`config.mk`:
```
export PLATFORM = asap7
export DESIGN_NAME = gray_counter_cmp
export DESIGN_NICKNAME = d
export VERILOG_FILES = /design/src/rtl/gray_pkg.sv /design/src/rtl/gray_encoder.sv /design/src/rtl/gray_counter_cmp.sv
export SDC_FILE = /design/constraint.sdc
export NUM_CORES = 1
export LEC_CHECK = 0
export BUFFER_PORTS_ARGS = -buffer_cell BUFx2_ASAP7_75t_R
export CAP_MARGIN = 20
export CORE_MARGIN = 1.5
export CORE_UTILIZATION = 47
export CORNER = BC
export CTS_CLUSTER_DIAMETER = 15
export DETAILED_ROUTE_END_ITERATION = 8
export PLACE_DENSITY = 0.83
export SETUP_SLACK_MARGIN = 10.0
export SLEW_MARGIN = 20
export SYNTH_ARGS = -nofsm -noshare
export SYNTH_HDL_FRONTEND = slang
export SYNTH_SLANG_ARGS = --single-unit
```
`constraint.sdc`:
```
# times in ps, capacitances in fF
create_clock -name clk -period 210 [get_ports clk]
set_clock_uncertainty 20 [all_clocks]
set_input_delay 42 -clock clk [delete_from_list [all_inputs] [get_ports clk]]
set_output_delay 42 -clock clk [all_outputs]
set_load 2 [all_outputs]
```
`src/rtl/gray_pkg.sv`:
```
// gray_pkg
//   Shared helpers for the Gray-coded counter/comparator family.
//   - CMP_GT / CMP_EQ / CMP_LT : one-hot comparison result encodings,
//     ordered to match the {greater, equal, less} flag bundle.
//   - max_count(w)  : terminal count (2^w - 1) for a w-bit counter (w <= 32).
//   - bin2gray(b)   : binary -> reflected Gray (zero-extended to 32 bits).
//   - gray2bin(g)   : reflected Gray -> binary (zero-extended to 32 bits).
//   The conversions work on 32-bit containers; narrower values are simply
//   zero-extended, which leaves both conversions correct for any width <= 32.
package gray_pkg;

  localparam int MAX_WIDTH = 32;

  localparam logic [2:0] CMP_GT = 3'b100;
  localparam logic [2:0] CMP_EQ = 3'b010;
  localparam logic [2:0] CMP_LT = 3'b001;

  function automatic logic [MAX_WIDTH-1:0] max_count(input int w);
    logic [MAX_WIDTH:0] one_ext;
    one_ext = {{MAX_WIDTH{1'b0}}, 1'b1};
    // Computed one bit wider so w == 32 does not overflow the shift.
    max_count = MAX_WIDTH'((one_ext << w) - 1'b1);
  endfunction

  function automatic logic [MAX_WIDTH-1:0] bin2gray(input logic [MAX_WIDTH-1:0] b);
    bin2gray = b ^ (b >> 1);
  endfunction

  function automatic logic [MAX_WIDTH-1:0] gray2bin(input logic [MAX_WIDTH-1:0] g);
    logic [MAX_WIDTH-1:0] b;
    b[MAX_WIDTH-1] = g[MAX_WIDTH-1];
    // Each binary bit is the XOR of all Gray bits at or above it.
    for (int i = MAX_WIDTH - 2; i >= 0; i--) begin
      b[i] = g[i] ^ b[i+1];
    end
    gray2bin = b;
  endfunction

endpackage

```
`src/rtl/gray_encoder.sv`:
```
// gray_encoder
//   Purely combinational binary -> reflected Gray converter.
//   Ports:
//     bin_in   [WIDTH-1:0]  binary value
//     gray_out [WIDTH-1:0]  Gray code of bin_in (MSB passes straight through)
module gray_encoder #(
  parameter int WIDTH = 4
) (
  input  logic [WIDTH-1:0] bin_in,
  output logic [WIDTH-1:0] gray_out
);

  assign gray_out[WIDTH-1] = bin_in[WIDTH-1];

  generate
    for (genvar gi = 0; gi < WIDTH - 1; gi++) begin : g_bit
      assign gray_out[gi] = bin_in[gi] ^ bin_in[gi+1];
    end
  endgenerate

endmodule

```
`src/rtl/gray_counter_cmp.sv`:
```
// gray_counter_cmp
//   Up/down counter with registered binary and Gray outputs and a registered
//   unsigned comparison against a programmable threshold. Intended as the
//   pointer/threshold element of clock-crossing FIFOs and event timers: the
//   Gray output goes to the far domain, the compare flags to local control.
//   Every output is registered from the same next-count value, so binary,
//   Gray and flags always describe the same count.
//   Ports:
//     clk              rising-edge clock
//     reset            synchronous active-high reset, dominates all inputs
//     enable_in        step the counter this edge
//     up_down_in       1 = increment, 0 = decrement
//     load_in          load load_value_in (beats enable_in)
//     load_value_in    binary load value
//     compare_in       binary threshold, takes effect at the next edge
//     binary_out       registered binary count
//     gray_out         registered Gray code of binary_out
//     count_greater    binary_out >  compare_in
//     count_equal      binary_out == compare_in
//     count_less       binary_out <  compare_in
//     match_pulse_out  one-cycle pulse when count_equal rises
//     wrap_out         one-cycle pulse on terminal-count wrap (WRAP_EN=1)
//   Parameters:
//     WIDTH    counter/threshold width, >= 2
//     WRAP_EN  1: wrap at the terminal counts, 0: saturate at 0 and max
module gray_counter_cmp
  import gray_pkg::*;
#(
  parameter int WIDTH   = 4,
  parameter bit WRAP_EN = 1'b1
) (
  input  logic             clk,
  input  logic             reset,
  input  logic             enable_in,
  input  logic             up_down_in,
  input  logic             load_in,
  input  logic [WIDTH-1:0] load_value_in,
  input  logic [WIDTH-1:0] compare_in,
  output logic [WIDTH-1:0] binary_out,
  output logic [WIDTH-1:0] gray_out,
  output logic             count_greater,
  output logic             count_equal,
  output logic             count_less,
  output logic             match_pulse_out,
  output logic             wrap_out
);

  localparam logic [WIDTH-1:0] MAX_COUNT = WIDTH'(max_count(WIDTH));

  logic [WIDTH-1:0] count_q, count_d;
  logic [WIDTH-1:0] gray_q,  gray_d;
  logic [2:0]       cmp_q,   cmp_d;
  logic             match_q, match_d;
  logic             wrap_q,  wrap_d;

  // Next-count and wrap detection. Load wins over stepping and never wraps.
  always_comb begin
    count_d = count_q;
    wrap_d  = 1'b0;
    if (load_in) begin
      count_d = load_value_in;
    end else if (enable_in) begin
      if (up_down_in) begin
        if (count_q == MAX_COUNT) begin
          if (WRAP_EN) begin
            count_d = '0;
            wrap_d  = 1'b1;
          end
        end else begin
          count_d = count_q + WIDTH'(1);
        end
      end else begin
        if (count_q == '0) begin
          if (WRAP_EN) begin
            count_d = MAX_COUNT;
            wrap_d  = 1'b1;
          end
        end else begin
          count_d = count_q - WIDTH'(1);
        end
      end
    end
  end

  // Compare the value that is about to be registered, so the flags carry the
  // same one-cycle latency as binary_out rather than lagging it by a cycle.
  always_comb begin
    cmp_d = CMP_LT;
    if (count_d > compare_in) begin
      cmp_d = CMP_GT;
    end else if (count_d == compare_in) begin
      cmp_d = CMP_EQ;
    end
    // Rising edge of "equal": a hold on the threshold pulses once only.
    match_d = (cmp_d == CMP_EQ) && (cmp_q != CMP_EQ);
  end

  gray_encoder #(
    .WIDTH (WIDTH)
  ) u_gray_encoder (
    .bin_in   (count_d),
    .gray_out (gray_d)
  );

  always_ff @(posedge clk) begin
    if (reset) begin
      count_q <= '0;
      gray_q  <= '0;
      cmp_q   <= '0;
      match_q <= 1'b0;
      wrap_q  <= 1'b0;
    end else begin
      count_q <= count_d;
      gray_q  <= gray_d;
      cmp_q   <= cmp_d;
      match_q <= match_d;
      wrap_q  <= wrap_d;
    end
  end

  assign binary_out      = count_q;
  assign gray_out        = gray_q;
  assign count_greater   = cmp_q[2];
  assign count_equal     = cmp_q[1];
  assign count_less      = cmp_q[0];
  assign match_pulse_out = match_q;
  assign wrap_out        = wrap_q;

endmodule

```
`asap7_excerpts/config.mk`:
```
# Some lines of asap7/config.mk
# A value set with ?= is a default, which the design's own settings replace.
export DONT_USE_CELLS          = *x1p*_ASAP7* *xp*_ASAP7*
export DONT_USE_CELLS          += SDF* ICG*
export MIN_ROUTING_LAYER       ?= M2
export MIN_CLK_ROUTING_LAYER   ?= M4
export MAX_ROUTING_LAYER       ?= M7
```
`asap7_excerpts/tech.lef`:
```
# Some lines of asap7/lef/asap7_tech_1x_201209.lef
LAYER M1
  TYPE ROUTING ;
  DIRECTION VERTICAL ;
  PITCH 0.036 ;
  WIDTH 0.018 ;
END M1
LAYER M2
  TYPE ROUTING ;
  DIRECTION HORIZONTAL ;
  WIDTH 0.018 ;
  PITCH 0.045 0.036 ;
END M2
LAYER M3
  TYPE ROUTING ;
  DIRECTION VERTICAL ;
  PITCH 0.036 ;
  WIDTH 0.018 ;
END M3
LAYER M4
  TYPE ROUTING ;
  DIRECTION HORIZONTAL ;
  PITCH 0.048 ;
  WIDTH 0.024 ;
END M4
LAYER M5
  TYPE ROUTING ;
  DIRECTION VERTICAL ;
  PITCH 0.048 ;
  WIDTH 0.024 ;
END M5
LAYER M6
  TYPE ROUTING ;
  DIRECTION HORIZONTAL ;
  PITCH 0.064 ;
  WIDTH 0.032 ;
END M6
LAYER M7
  TYPE ROUTING ;
  DIRECTION VERTICAL ;
  PITCH 0.064 ;
  WIDTH 0.032 ;
  TYPE ROUTING ;
  DIRECTION VERTICAL ;
END M7
# Some lines of asap7/lef/asap7sc7p5t_28_R_1x_220121a.lef
SITE asap7sc7p5t
  CLASS CORE ;
  SIZE 0.054 BY 0.270 ;
END asap7sc7p5t
```
`asap7_excerpts/setRC.tcl`:
```
# Some lines of asap7/setRC.tcl
# Resistance in kohm and capacitance in fF, per um of wire. Final timing uses extracted values instead.
set_layer_rc -layer M2 -resistance 4.62311E-02 -capacitance 1.84542E-01
set_layer_rc -layer M3 -resistance 3.63251E-02 -capacitance 1.53955E-01
set_layer_rc -layer M4 -resistance 2.03083E-02 -capacitance 1.89434E-01
set_layer_rc -layer M5 -resistance 1.93005E-02 -capacitance 1.71593E-01
set_layer_rc -layer M6 -resistance 1.18619E-02 -capacitance 1.76146E-01
set_layer_rc -layer M7 -resistance 1.25311E-02 -capacitance 1.47030E-01
set_wire_rc -signal -resistance 3.23151E-02 -capacitance 1.73323E-01
set_wire_rc -clock -resistance 5.13971E-02 -capacitance 1.44549E-01
```
`asap7_excerpts/cells.lib`:
```
/* Excerpt of the cell library that the flow read, with its values unchanged. Cells: for some kinds
   of gate, the type with the most total area after synthesis (run 1). It also covers part of the
   worst setup path after synthesis (run 1). Some of that path's arcs have their delay table, with
   only the index points near the path's slews and loads. Where several tables fit an arc's edges,
   the slowest sets its delay; tables that set no delay on this path are left out. All files have
   the units and conditions of the first. Other cells, attributes and tables are omitted. */
/* asap7/lib/NLDM/asap7sc7p5t_INVBUF_RVT_FF_nldm_220122.lib.gz */
library (asap7sc7p5t_INVBUF_RVT_FF_nldm_211120) {
  delay_model : table_lookup;
  capacitive_load_unit (1,ff);
  leakage_power_unit : "1pW";
  time_unit : "1ps";
  voltage_unit : "1V";
  nom_temperature : 0;
  nom_voltage : 0.77;
  operating_conditions (PVT_0P77V_0C) {
    process : 1;
    temperature : 0;
    voltage : 0.77;
  }
  lu_table_template (delay_template_7x7_x1) {
    variable_1 : input_net_transition;
    variable_2 : total_output_net_capacitance;
  }
  cell (BUFx6f_ASAP7_75t_R) {
    area : 0.1458;
    pin (Y) {
      direction : output;
      function : "A";
      timing () {
        related_pin : "A";
        timing_sense : positive_unate;
        timing_type : combinational;
        cell_rise (delay_template_7x7_x1) {
          index_1 ("5, 10, 20");
          index_2 ("2.88, 5.76, 11.52");
          values ( \
            "11.1796, 12.8783, 15.8158", \
            "12.7552, 14.4453, 17.3573", \
            "15.2904, 17.0001, 19.9247" \
          );
        }
      }
    }
    pin (A) {
      direction : input;
      capacitance : 1.33316;
    }
  }
  cell (INVx1_ASAP7_75t_R) {
    area : 0.04374;
    leakage_power () {
      value : 32.6162;
    }
    pin (Y) {
      direction : output;
      function : "!A";
    }
    pin (A) {
      direction : input;
      capacitance : 0.683716;
    }
  }
}
/* asap7/lib/NLDM/asap7sc7p5t_OA_RVT_FF_nldm_211120.lib.gz */
library (asap7sc7p5t_OA_RVT_FF_nldm_211120) {
  lu_table_template (delay_template_7x7_x1) {
    variable_1 : input_net_transition;
    variable_2 : total_output_net_capacitance;
  }
  cell (OA21x2_ASAP7_75t_R) {
    area : 0.10206;
    pin (Y) {
      direction : output;
      function : "(A1 * B) + (A2 * B)";
      timing () {
        related_pin : "A2";
        timing_sense : positive_unate;
        timing_type : combinational;
        cell_rise (delay_template_7x7_x1) {
          index_1 ("10, 20, 40");
          index_2 ("1.44, 2.88, 5.76");
          values ( \
            "16.5926, 19.1316, 23.4977", \
            "19.3188, 21.8512, 26.2193", \
            "23.0486, 25.6471, 30.0836" \
          );
        }
      }
    }
    pin (A1) {
      direction : input;
      capacitance : 0.618357;
    }
    pin (A2) {
      direction : input;
      capacitance : 0.64849;
    }
    pin (B) {
      direction : input;
      capacitance : 0.636321;
    }
  }
  cell (OA22x2_ASAP7_75t_R) {
    area : 0.1458;
    pin (Y) {
      direction : output;
      function : "(A1 * B1) + (A1 * B2) + (A2 * B1) + (A2 * B2)";
      timing () {
        related_pin : "A2";
        timing_sense : positive_unate;
        timing_type : combinational;
        when : "(!A1 * B1 * !B2)";
        cell_rise (delay_template_7x7_x1) {
          index_1 ("10, 20, 40");
          index_2 ("1.44, 2.88");
          values ( \
            "17.6166, 20.1215", \
            "20.3759, 22.914", \
            "24.5033, 27.0971" \
          );
        }
      }
    }
    pin (A1) {
      direction : input;
      capacitance : 0.610814;
    }
    pin (A2) {
      direction : input;
      capacitance : 0.649591;
    }
    pin (B1) {
      direction : input;
      capacitance : 0.563203;
    }
    pin (B2) {
      direction : input;
      capacitance : 0.618206;
    }
  }
}
/* asap7/lib/NLDM/asap7sc7p5t_SIMPLE_RVT_FF_nldm_211120.lib.gz */
library (asap7sc7p5t_SIMPLE_RVT_FF_nldm_250407) {
  lu_table_template (delay_template_7x7) {
    variable_1 : input_net_transition;
    variable_2 : total_output_net_capacitance;
  }
  cell (AND4x1_ASAP7_75t_R) {
    area : 0.10206;
    pin (Y) {
      direction : output;
      function : "(A * B * C * D)";
      timing () {
        related_pin : "C";
        timing_sense : positive_unate;
        timing_type : combinational;
        cell_rise (delay_template_7x7) {
          index_1 ("5, 10");
          index_2 ("0.72, 1.44, 2.88");
          values ( \
            "21.228, 24.1138, 28.9572", \
            "21.9798, 24.868, 29.7015" \
          );
        }
      }
    }
    pin (A) {
      direction : input;
      capacitance : 0.65759;
    }
    pin (B) {
      direction : input;
      capacitance : 0.613859;
    }
    pin (C) {
      direction : input;
      capacitance : 0.612111;
    }
    pin (D) {
      direction : input;
      capacitance : 0.630056;
    }
  }
  cell (XNOR2x1_ASAP7_75t_R) {
    area : 0.17496;
    pin (Y) {
      direction : output;
      function : "(A * B) + (!A * !B)";
      timing () {
        related_pin : "B";
        timing_sense : positive_unate;
        timing_type : combinational;
        when : "A";
        cell_rise (delay_template_7x7) {
          index_1 ("5, 10, 20");
          index_2 ("0.72, 1.44, 2.88");
          values ( \
            "14.3222, 15.7682, 18.2231", \
            "15.2475, 16.6891, 19.1478", \
            "16.9695, 18.4264, 20.9045" \
          );
        }
      }
    }
    pin (A) {
      direction : input;
      capacitance : 1.68122;
    }
    pin (B) {
      direction : input;
      capacitance : 1.69924;
    }
  }
  cell (XOR2x2_ASAP7_75t_R) {
    area : 0.16038;
    cell_leakage_power : 157.72;
    leakage_power () {
      value : 157.72;
    }
    pin (Y) {
      direction : output;
      function : "(A * !B) + (!A * B)";
    }
    pin (A) {
      direction : input;
      capacitance : 0.995826;
    }
    pin (B) {
      direction : input;
      capacitance : 1.08174;
    }
  }
}
/* asap7/lib/NLDM/asap7sc7p5t_SEQ_RVT_FF_nldm_220123.lib */
library (asap7sc7p5t_SEQ_RVT_FF_nldm_220123) {
  lu_table_template (delay_template_7x7) {
    variable_1 : input_net_transition;
    variable_2 : total_output_net_capacitance;
  }
  cell (DFFHQNx1_ASAP7_75t_R) {
    area : 0.2916;
    leakage_power () {
      value : 150.698;
    }
    pin (QN) {
      direction : output;
      function : "IQN";
      timing () {
        related_pin : "CLK";
        timing_sense : non_unate;
        timing_type : rising_edge;
        cell_rise (delay_template_7x7) {
          index_1 ("5, 10, 20");
          index_2 ("0.72, 1.44, 2.88");
          values ( \
            "33.7549, 37.0862, 42.5329", \
            "35.3278, 38.6193, 44.0722", \
            "37.8917, 41.225, 46.6707" \
          );
        }
      }
    }
    pin (CLK) {
      direction : input;
      capacitance : 0.52201;
    }
    pin (D) {
      direction : input;
      capacitance : 0.62135;
    }
    ff (IQN,IQNN) {
      clocked_on : "CLK";
      next_state : "!D";
    }
  }
}
```
# --- Cells and area after synthesis (run 1), for the excerpt's cell types ---
synth_cell_usage:
  columns: ["cell_type", "count", "total_area_um2"]
  rows:
  - ["DFFHQNx1", 12, 3.499]
  - ["XOR2x2", 5, 0.802]
  - ["INVx1", 17, 0.744]
  - ["BUFx6f", 3, 0.437]
  - ["AND4x1", 3, 0.306]
  - ["OA21x2", 3, 0.306]
  - ["XNOR2x1", 1, 0.175]
  - ["OA22x2", 1, 0.146]
  - ["types not in the excerpt (22)", 51, 5.351]
  - ["all cells", 96, 11.766]

# --- Cell delays on the worst setup path before layout (run 1) ---
# No wires, ideal clock.
synth_launch:
  path_kind: "reg-to-reg"
  launch_clk_at_ps: 0.0
synth_path_arcs:
  columns: ["cell_type", "arc", "edge_in_out", "input_transition_ps", "output_load_fF", "cell_delay_ps"]
  rows:
  - ["DFFHQNx1", "CLK->QN", "rise->rise", 0.0, 1.33, 35.1]
  - ["BUFx6f", "A->Y", "rise->rise", 16.7, 5.53, 16.0]
  - ["AND4x1", "C->Y", "rise->rise", 9.1, 1.75, 25.8]
  - ["OA22x2", "A2->Y", "rise->rise", 17.0, 1.68, 20.0]
  - ["XNOR2x1", "B->Y", "rise->rise", 9.5, 0.65, 15.0]
  - ["OA21x2", "A2->Y", "rise->rise", 15.7, 1.33, 18.0]
  - ["BUFx6f", "A->Y", "rise->rise", 8.7, 6.38, 14.4]
  - ["XOR2x1", "B->Y", "rise->rise", 9.8, 2.18, 18.6]
  - ["AND4x2", "B->Y", "rise->rise", 18.9, 0.62, 26.0]
synth_capture:
  t_arrival_ps: 188.7
  t_required_ps: 174.6
  slack_ps: -14.0

==> results of run 1 <==
[cells in the final DEF, fill, tap and decap left out, types with 2 or more instances in the layout]
master / Yosys / layout
AND2x2: 5 / 5
AND3x1: 7 / 6
AND4x1: 3 / 3
AO21x1: 2 / 2
AOI21x1: 2 / 2
BUFx2: 3 / 28
BUFx3: 0 / 16
DFFHQNx1: 12 / 11
INVx1: 17 / 17
MAJx2: 2 / 2
NAND2x1: 4 / 4
NOR2x1: 6 / 6
OA21x2: 3 / 3
OR3x1: 3 / 3
OR4x1: 3 / 2
XOR2x1: 3 / 3
XOR2x2: 5 / 5
[flip-flops by register name, indices dropped and copies added (netlist names)]
signal           flops
match_pulse_out      1
binary_out           4
cmp_q                3
gray_out             3
wrap_out             1
[where the power goes]
group | internal [uW] | switching, uW
clock | 30.6 | 30.0
sequential | 97.0 | 5.01
combinational | 58.4 | 44.8
total | 186 | 79.7
[layout make-up]
type	count	area, sq um	share of cell area (%)
sequential	12	3.51	22.1
inverter	19	0.875	5.49
multi-input combinational	59	6.78	42.6
clock buffer	4	0.335	2.11
tap	36	1.05	6.59
timing repair buffer	42	3.37	21.2
[path summary, 6_finish.rpt]
check	cells after the start	endpoint	from
worst max-delay path	7	gray_out[2]	binary_out[0]
worst min-delay path	2	binary_out[3]	reset
worst max register to register	7	gray_out[2]	binary_out[0]
worst min register to register	3	wrap_out	binary_out[3]
[cell families (layout without fill, tap and decap cells)]
| group | Yosys count | count (layout) |
|---|---|---|
| adder cells (fa/ha/maj) | 2 | 2 |
| XOR/XNOR | 9 | 9 |
| buffers and inverters | 25 | 65 |
| AO/OA/AOI/OAI | 12 | 12 |
| AND/OR/NAND/NOR | 36 | 36 |
| flip-flops | 12 | 12 |
[stage by stage]
stage	setup TNS (ps)	setup slack (ps)	hold slack, ps
CTS	-53.1	-13.9	6.80
global route	-94.9	-19.8	5.69
floorplan	-32.5	-13.7	29.4
detailed placement	-118	-22.3	31.7
finish	-68.0	-15.9	6.74
global placement	-104	-20.0	32.1
[worst reg2reg max path: cells and delay by family (launching register included)]
| kind | cells | stage delay [ps] |
|---|---|---|
| compound gates | 1 | 30 |
| xor+xnor | 1 | 26 |
| buf+inv | 2 | 25 |
| flops | 1 | 53 |
| simple gates | 3 | 65 |
[timing repair]
item / 4_1_cts / 5_1_grt
pin swaps: 8 / 4
resized for setup: 4 / 0
endpoints found under the setup margin: 8 / 8
setup buffers: 1 / 1
[metal layers]
layer,global-route usage (%),share of wire [%],vias up
M2,8.29,35,461
M6,0,0,0
M7,0,0,-
M3,8.92,48,41
M1,-,-,387
M5,2.84,5.8,0
M4,1.74,10,11
==> metrics.md, run 1 <==
| Metric | Value |
|---|---|
| Worst slew pin tran | `about 37 ps` |
| Vias per cell | `about 5.2` |
| DP Area | `around 15 sq um` |
| Post-route M2 wirelength | `a little under 80 um` |
| Cell Chain, Critical Path | `BUFx3 -> INVx3 -> OR4x2 -> AND4x1 -> AO221x2 -> XOR2x2 -> AND2x2` |
| Crit share post-route | `108%` |
| Gp weighted congestion | `roughly 0.50` |
| Delay-heaviest family, CP | `simple AND/OR/NAND/NOR gates` |
| XOR/XNOR Fraction of Synth Area | `~13%` |
| Pwr dens | `between 15000 and 20000 nW/um^2` |
| Core footprint | `24.1 sq um` |
| Fin cells | `roughly 170` |
| Slowest cell on the critical path | `DFFHQNx2` |
| Top area cells in the synthesized netlist | `DFFHQNx1 (30%), XOR2x2 (6.8%), INVx1 (6.3%)` |
| Starting Density | `48.7%` |
| Simple-gate share of the synthesized area | `28.9%` |
| Worst Path Arrival | `roughly 230 ps` |
| Synth top area share | `29.7%` |
| Hpwl dp | `193 um` |
| Area share of fa/ha/maj cells after synthesis | `2.23%` |
| Layout cell share with drive strength beyond 1 | `between 50 and 60%` |
| Final wirelength | `about 230 um` |
| CP max stage delay | `~53 ps` |
| Port bufs | `25` |
| Leading area contributor after synthesis | `DFFHQNx1` |
| Top_reg_cell synth | `DFFHQNx1` |
| Drc violations | `0` |
| 1st-pass router iterations | `3` |
| Site Rows | `18` |
| GR Util All Layers | `4.45%` |
| Cell Area, Synth | `between 10 and 15 sq um` |
| Max IR drop VDD | `~6000 uV` |
| Status | `finished, violations left` |
| Final Setup Violations | `6` |
| Largest net degree at the start of global routing | `13` |
| Leak | `0.0100 uW` |
| Final slew viol count | `0` |
| TritonCTS clock tree | `built` |
| Worst-path fanout max | `6` |
| Largest family of logic cells by synthesized area | `simple AND/OR/NAND/NOR gates` |
| Relative slew slack | `88.4%` |
| H-tree depth | `1` |
| Width of the die | `approximately 8 um` |
| Fillers | `134` |
| Failing checks | `negative setup slack` |
| CP Class | `flip-flop to flip-flop` |
| Diode count | `0` |
| Clk Latency, worst-skew pair | `31 ps` |
| Vias in the first global route | `about 930` |
| CP Launch Type | `flip-flop` |
| Post-layout util | `between 60 and 70%` |
| Most common cell in the synthesized netlist | `INVx1` |
| Setup ws final | `-15.9 ps` |
| Avg Cell Area, Syn | `about 0.12 sq um` |
| Final Cell Area | `~16 sq um` |
| Crit path required time | `roughly 210 ps` |
| Most instantiated cells after synthesis | `INVx1 (17), DFFHQNx1 (12), AND3x1 (7)` |
| Layout overhead on the synthesized area | `35.3%` |
| Clock tree buffer depth | `2` |
| Crit path time final | `between 200 and 250 ps` |
| CTS buffer count | `3` |
| Seq cells post-synth | `12` |
| CP Capture Type | `flip-flop` |
| HP Class | `input port to flip-flop` |
| Compound-Gate Fraction of Synth Area | `13.4%` |
| Fin. Hold Viols | `0` |
| Wire length on M3 | `approximately 110 um` |
| I/O pin count | `26` |
| Final ANT Viol Nets | `0` |
| DR vias | `900` |
| Drt first-iter violations | `8` |
| Root Driver | `BUFx2` |
| M4 WL | `23 um` |
| Register area share after synthesis | `29.7%` |
| Ys async rst share | `0%` |
| Yosys Warn Count | `1` |
| Max_cap viols | `0` |
| Pwr Total | `266 uW` |
| Post-DR wirelength/cell | `about 1.3 um` |
| RSZ-0062 raised after global routing | `true` |
| CTS Sinks | `12` |
| Die span in y | `roughly 8.0 um` |
| Post-synthesis cell type count | `30` |
| Die Area | `between 60 and 70 sq um` |
| Total gr overflow | `0` |
| Synthesized net count | `between 100 and 150` |
| Reg clk slew, reported paths | `approximately 17 ps` |
| Reg2Reg Setup Slack | `-16 ps` |
| Fin nets | `150` |
| Cells after Synth | `96` |
| Placed insts | `166` |
| First-pass GRT wire length | `386 um` |
| Hold_buf cts | `0` |
| Buf+Inv Stages, Crit Path | `2` |
| Achievable frequency | `between 4 and 5 GHz` |
Power figures use the tool's default switching activity.
==> inputs of run 2 (changes only) <==
ABC_AREA = 1   (was default)
PLACE_DENSITY = 0.82   (was 0.83)
==> run 2 against run 1 <==
Net effect: sequential cell count unchanged; largest power group unchanged; clock power increased by 1%; via count increased by 6.8%; setup slack improved by 5.6 ps; highest routed layer unchanged; largest cell class unchanged; synthesized area increased by 6.9%; the flow still finishes with violations (negative setup slack); non-clock buffer count unchanged; global-route usage increased by 0.51 points; final cell count increased by 9.9%; synthesized cell count increased by 15%; critical path depth increased by 3; sequential share of layout area decreased by 1.6 points.
==> metrics.md, run 2 <==
| Metric | Value |
|---|---|
| Largest net degree at the start of global routing | `9 (was 13)` |
| Register area share after synthesis | `27.8% (was 29.7%)` |
| Cell Area, Synth | `12.6 sq um (was 11.8 sq um)` |
| Global route hottest layer | `M3 (unchanged)` |
| Final Setup Violations | `4 (was 6)` |
| Top_reg_cell synth | `DFFHQNx1 (unchanged)` |
| Clock tree buffer depth | `2 (unchanged)` |
| Core footprint | `24.9 sq um (was 24.1 sq um)` |
| Reg clk slew, reported paths | `18 ps (was 17 ps)` |
| Cell internal pwr | `181 uW (was 186 uW)` |
| Achievable frequency | `4.54 GHz (was 4.43 GHz)` |
| CP max stage delay | `40 ps (was 53 ps)` |
| Fin. Hold Viols | `0 (unchanged)` |
| Worst-path fanout max | `5 (was 6)` |
| Ys async rst share | `0% (unchanged)` |
| Hpwl dp | `219 um (was 193 um)` |
| DR vias | `961 (was 900)` |
| Failing checks | `negative setup slack (unchanged)` |
| Most common cell after layout, fill and taps aside | `BUFx2 (unchanged)` |
| Clk Latency, worst-skew pair | `31 ps (about the same)` |
| Seq cells post-synth | `12 (unchanged)` |
| 1st-pass router iterations | `2 (was 3)` |
| CTS buffer count | `3 (unchanged)` |
| Post-synthesis cell type count | `25 (was 30)` |
| Vias per cell | `5.08 (was 5.23)` |
| Layout overhead on the synthesized area | `36.5% (was 35.3%)` |
| Site Rows | `18 (unchanged)` |
| Final wirelength | `247 um (was 226 um)` |
| Most common cell in the synthesized netlist | `INVx1 (unchanged)` |
| Most instantiated cells after synthesis | `INVx1 (22), NOR2x1 (13), DFFHQNx1 (12) (was INVx1 (17), DFFHQNx1 (12), AND3x1 (7))` |
| Fin nets | `167 (was 150)` |
| Final Cell Area | `17.2 sq um (was 15.9 sq um)` |
| Pwr dens | `16100 nW/um^2 (was 16700 nW/um^2)` |
| Port bufs | `25 (unchanged)` |
| M2 Use GR | `9.27% (was 8.29%)` |
| Leak | `0.0104 uW (was 0.0100 uW)` |
| Crit path required time | `214 ps (was 213 ps)` |
| Avg Cell Area, Syn | `0.114 sq um (was 0.123 sq um)` |
| Final ANT Viol Nets | `0 (unchanged)` |
| Commonest cells after routing, fill and taps aside | `BUFx2 (28), INVx1 (22), BUFx3 (15), NOR2x1 (13), DFFHQNx1 (11) (was BUFx2 (28), INVx1 (17), BUFx3 (16), DFFHQNx1 (11))` |
| Switching Share | `34.4% (was 30.0%)` |
| Status | `finished, violations left (unchanged)` |
| Root Driver | `BUFx2 (unchanged)` |
| Total gr overflow | `0 (unchanged)` |
| Max_cap viols | `0 (unchanged)` |
| Drt first-iter violations | `10 (was 8)` |
| Diode count | `0 (unchanged)` |
| Starting Density | `50.5% (was 48.7%)` |
| Layout cell share with drive strength beyond 1 | `46.4% (was 52.2%)` |
| Relative slew slack | `82.0% (was 88.4%)` |
| Setup TNS | `-31.4 ps (was -68.0 ps)` |
| Die Area | `66.8 sq um (was 64.0 sq um)` |
| Worst slew pin tran | `57.5 ps (was 37.3 ps)` |
| GR Util All Layers | `4.97% (was 4.45%)` |
| Yosys Warn Count | `1 (unchanged)` |
| CP Class | `flip-flop to flip-flop (unchanged)` |
| Placed insts | `184 (was 166)` |
| Post-layout util | `68.9% (was 65.9%)` |
| Combinational share of power | `41.2% (was 38.8%)` |
| M3 Use GR | `10.1% (was 8.92%)` |
| Cell Chain, Critical Path | `BUFx6f -> NOR2x2 -> AOI21x1 -> NOR2x1 -> NAND2x2 -> AOI21x1 -> AOI21x1 -> NAND2x1 -> AOI21x1 -> AND3x2 (was BUFx3 -> INVx3 -> OR4x2 -> AND4x1 -> AO221x2 -> XOR2x2 -> AND2x2)` |
| I/O pin count | `26 (unchanged)` |
| Width of the die | `8.17 um (was 8.00 um)` |
| HP Class | `input port to flip-flop (unchanged)` |
| Crit path time final | `220 ps (was 226 ps)` |
| Vias in the first global route | `1017 (was 933)` |
| CTS Sinks | `12 (unchanged)` |
| Die span in y | `8.17 um (was 8.00 um)` |
| Max IR drop VDD | `7470 uV (was 6010 uV)` |
| TritonCTS clock tree | `built (unchanged)` |
| Synthesized net count | `123 (was 109)` |
| Drc violations | `0 (unchanged)` |
| Number of flip-flops in the largest register | `4 (unchanged)` |
| CP Capture Type | `flip-flop (unchanged)` |
| Slowest cell on the critical path | `DFFHQNx1 (was DFFHQNx2)` |
| Clock power frac | `22.3% (was 22.8%)` |
| RSZ-0062 raised after global routing | `true (unchanged)` |
| Top area cells in the synthesized netlist | `DFFHQNx1 (28%), NOR2x1 (9.0%), AOI21x1 (8.3%) (was DFFHQNx1 (30%), XOR2x2 (6.8%), INVx1 (6.3%))` |
| NetSw | `94.8 uW (was 79.7 uW)` |
| Gp weighted congestion | `0.484 (was 0.504)` |
| H-tree depth | `1 (unchanged)` |
| CP Launch Type | `flip-flop (unchanged)` |
| Crit share post-route | `105% (was 108%)` |
| DP Area | `16.6 sq um (was 15.3 sq um)` |
| Setup ws final | `-10.3 ps (was -15.9 ps)` |
| Worst Path Arrival | `224 ps (was 229 ps)` |
| Fin cells | `189 (was 172)` |
| First-pass GRT wire length | `428 um (was 386 um)` |
| Top cell by count, worst path | `AOI21x1` |
| Post-DR wirelength/cell | `1.31 um (about the same)` |
| Synth top area share | `27.8% (was 29.7%)` |
| Cells after Synth | `110 (was 96)` |
| Seq pwr share | `36.5% (was 38.4%)` |
| Final slew viol count | `0 (unchanged)` |
| Routing usage on M4 | `1.46% (was 1.74%)` |
| Leading area contributor after synthesis | `DFFHQNx1 (unchanged)` |
## run 2: logic make-up (layout without fill, tap and decap cells)
logic type      after synthesis  count (layout)  share of synthesized area (%)
buf+inv                      28              71                           11.4
simple gates                 40              40                           31.2
compound gates               24              24                           22.2
xor+xnor                      5               5                           6.37
flops                        12              12                           27.8
fa+ha+maj                     1               1                           1.04
## run 2: through the flow
step                setup slack [ps]  hold WS (ps)  power (uW)
floorplan                      -9.25          36.8         180
global placement               -22.5          39.1         213
detailed placement             -27.3          38.4         215
CTS                            -9.32          3.43         275
global route                   -17.5          3.33         286
finish                         -10.3          4.04         276
## run 2: final cells by class
| class | count | area (sq um) |
|---|---|---|
| tap | 36 | 1.05 |
| clock buffer | 4 | 0.335 |
| inverter | 25 | 1.14 |
| fill | 131 | 7.76 |
| multi-input combinational | 70 | 7.71 |
| sequential | 12 | 3.51 |
| timing repair buffer | 42 | 3.43 |
## run 2: worst max-delay path: cells and delay by family (launching register included)
family | cells | cell delay (ps)
AO/OA/AOI/OAI | 4 | 62
buffers and inverters | 1 | 16
flip-flops | 1 | 40
AND/OR/NAND/NOR | 5 | 72
## run 2: per-layer routing
metal	vias to the layer above	wire [um]	part of all wire, %
M3	35	123	50
M4	18	13	5.3
M2	485	90	36
M6	0	0	0
M7	-	0	0
M1	423	-	-
M5	0	19	7.7
## run 2: path summary, 6_finish.rpt
path / slack [ps] / depth (start not counted) / end / startpoint
worst max register to register: -10 / 10 / cmp_q[1] / binary_out[0]
worst min register to register: 42 / 2 / wrap_out / binary_out[3]
worst min-delay path: 4 / 2 / cmp_q[0] / reset
worst max-delay path: -10 / 10 / cmp_q[1] / binary_out[0]
## run 2: power groups by stage
stage          Sequential, uW  Clock (uW)  Combinational, uW
3_5_place_dp              104           0                111
2_1_floorplan             103           0               76.5
3_3_place_gp              104           0                109
6_report                  101        61.4                114
4_1_cts                   101        62.1                112
5_1_grt                   101        65.7                119
## run 2: repair_timing
item / in CTS / in global routing
hold buffers: 0 / 0
pin swaps: 2 / 1
setup endpoints to repair: 6 / 8
gates resized for setup: 1 / 1
gates cloned: 0 / 0
setup buffers: 0 / 1
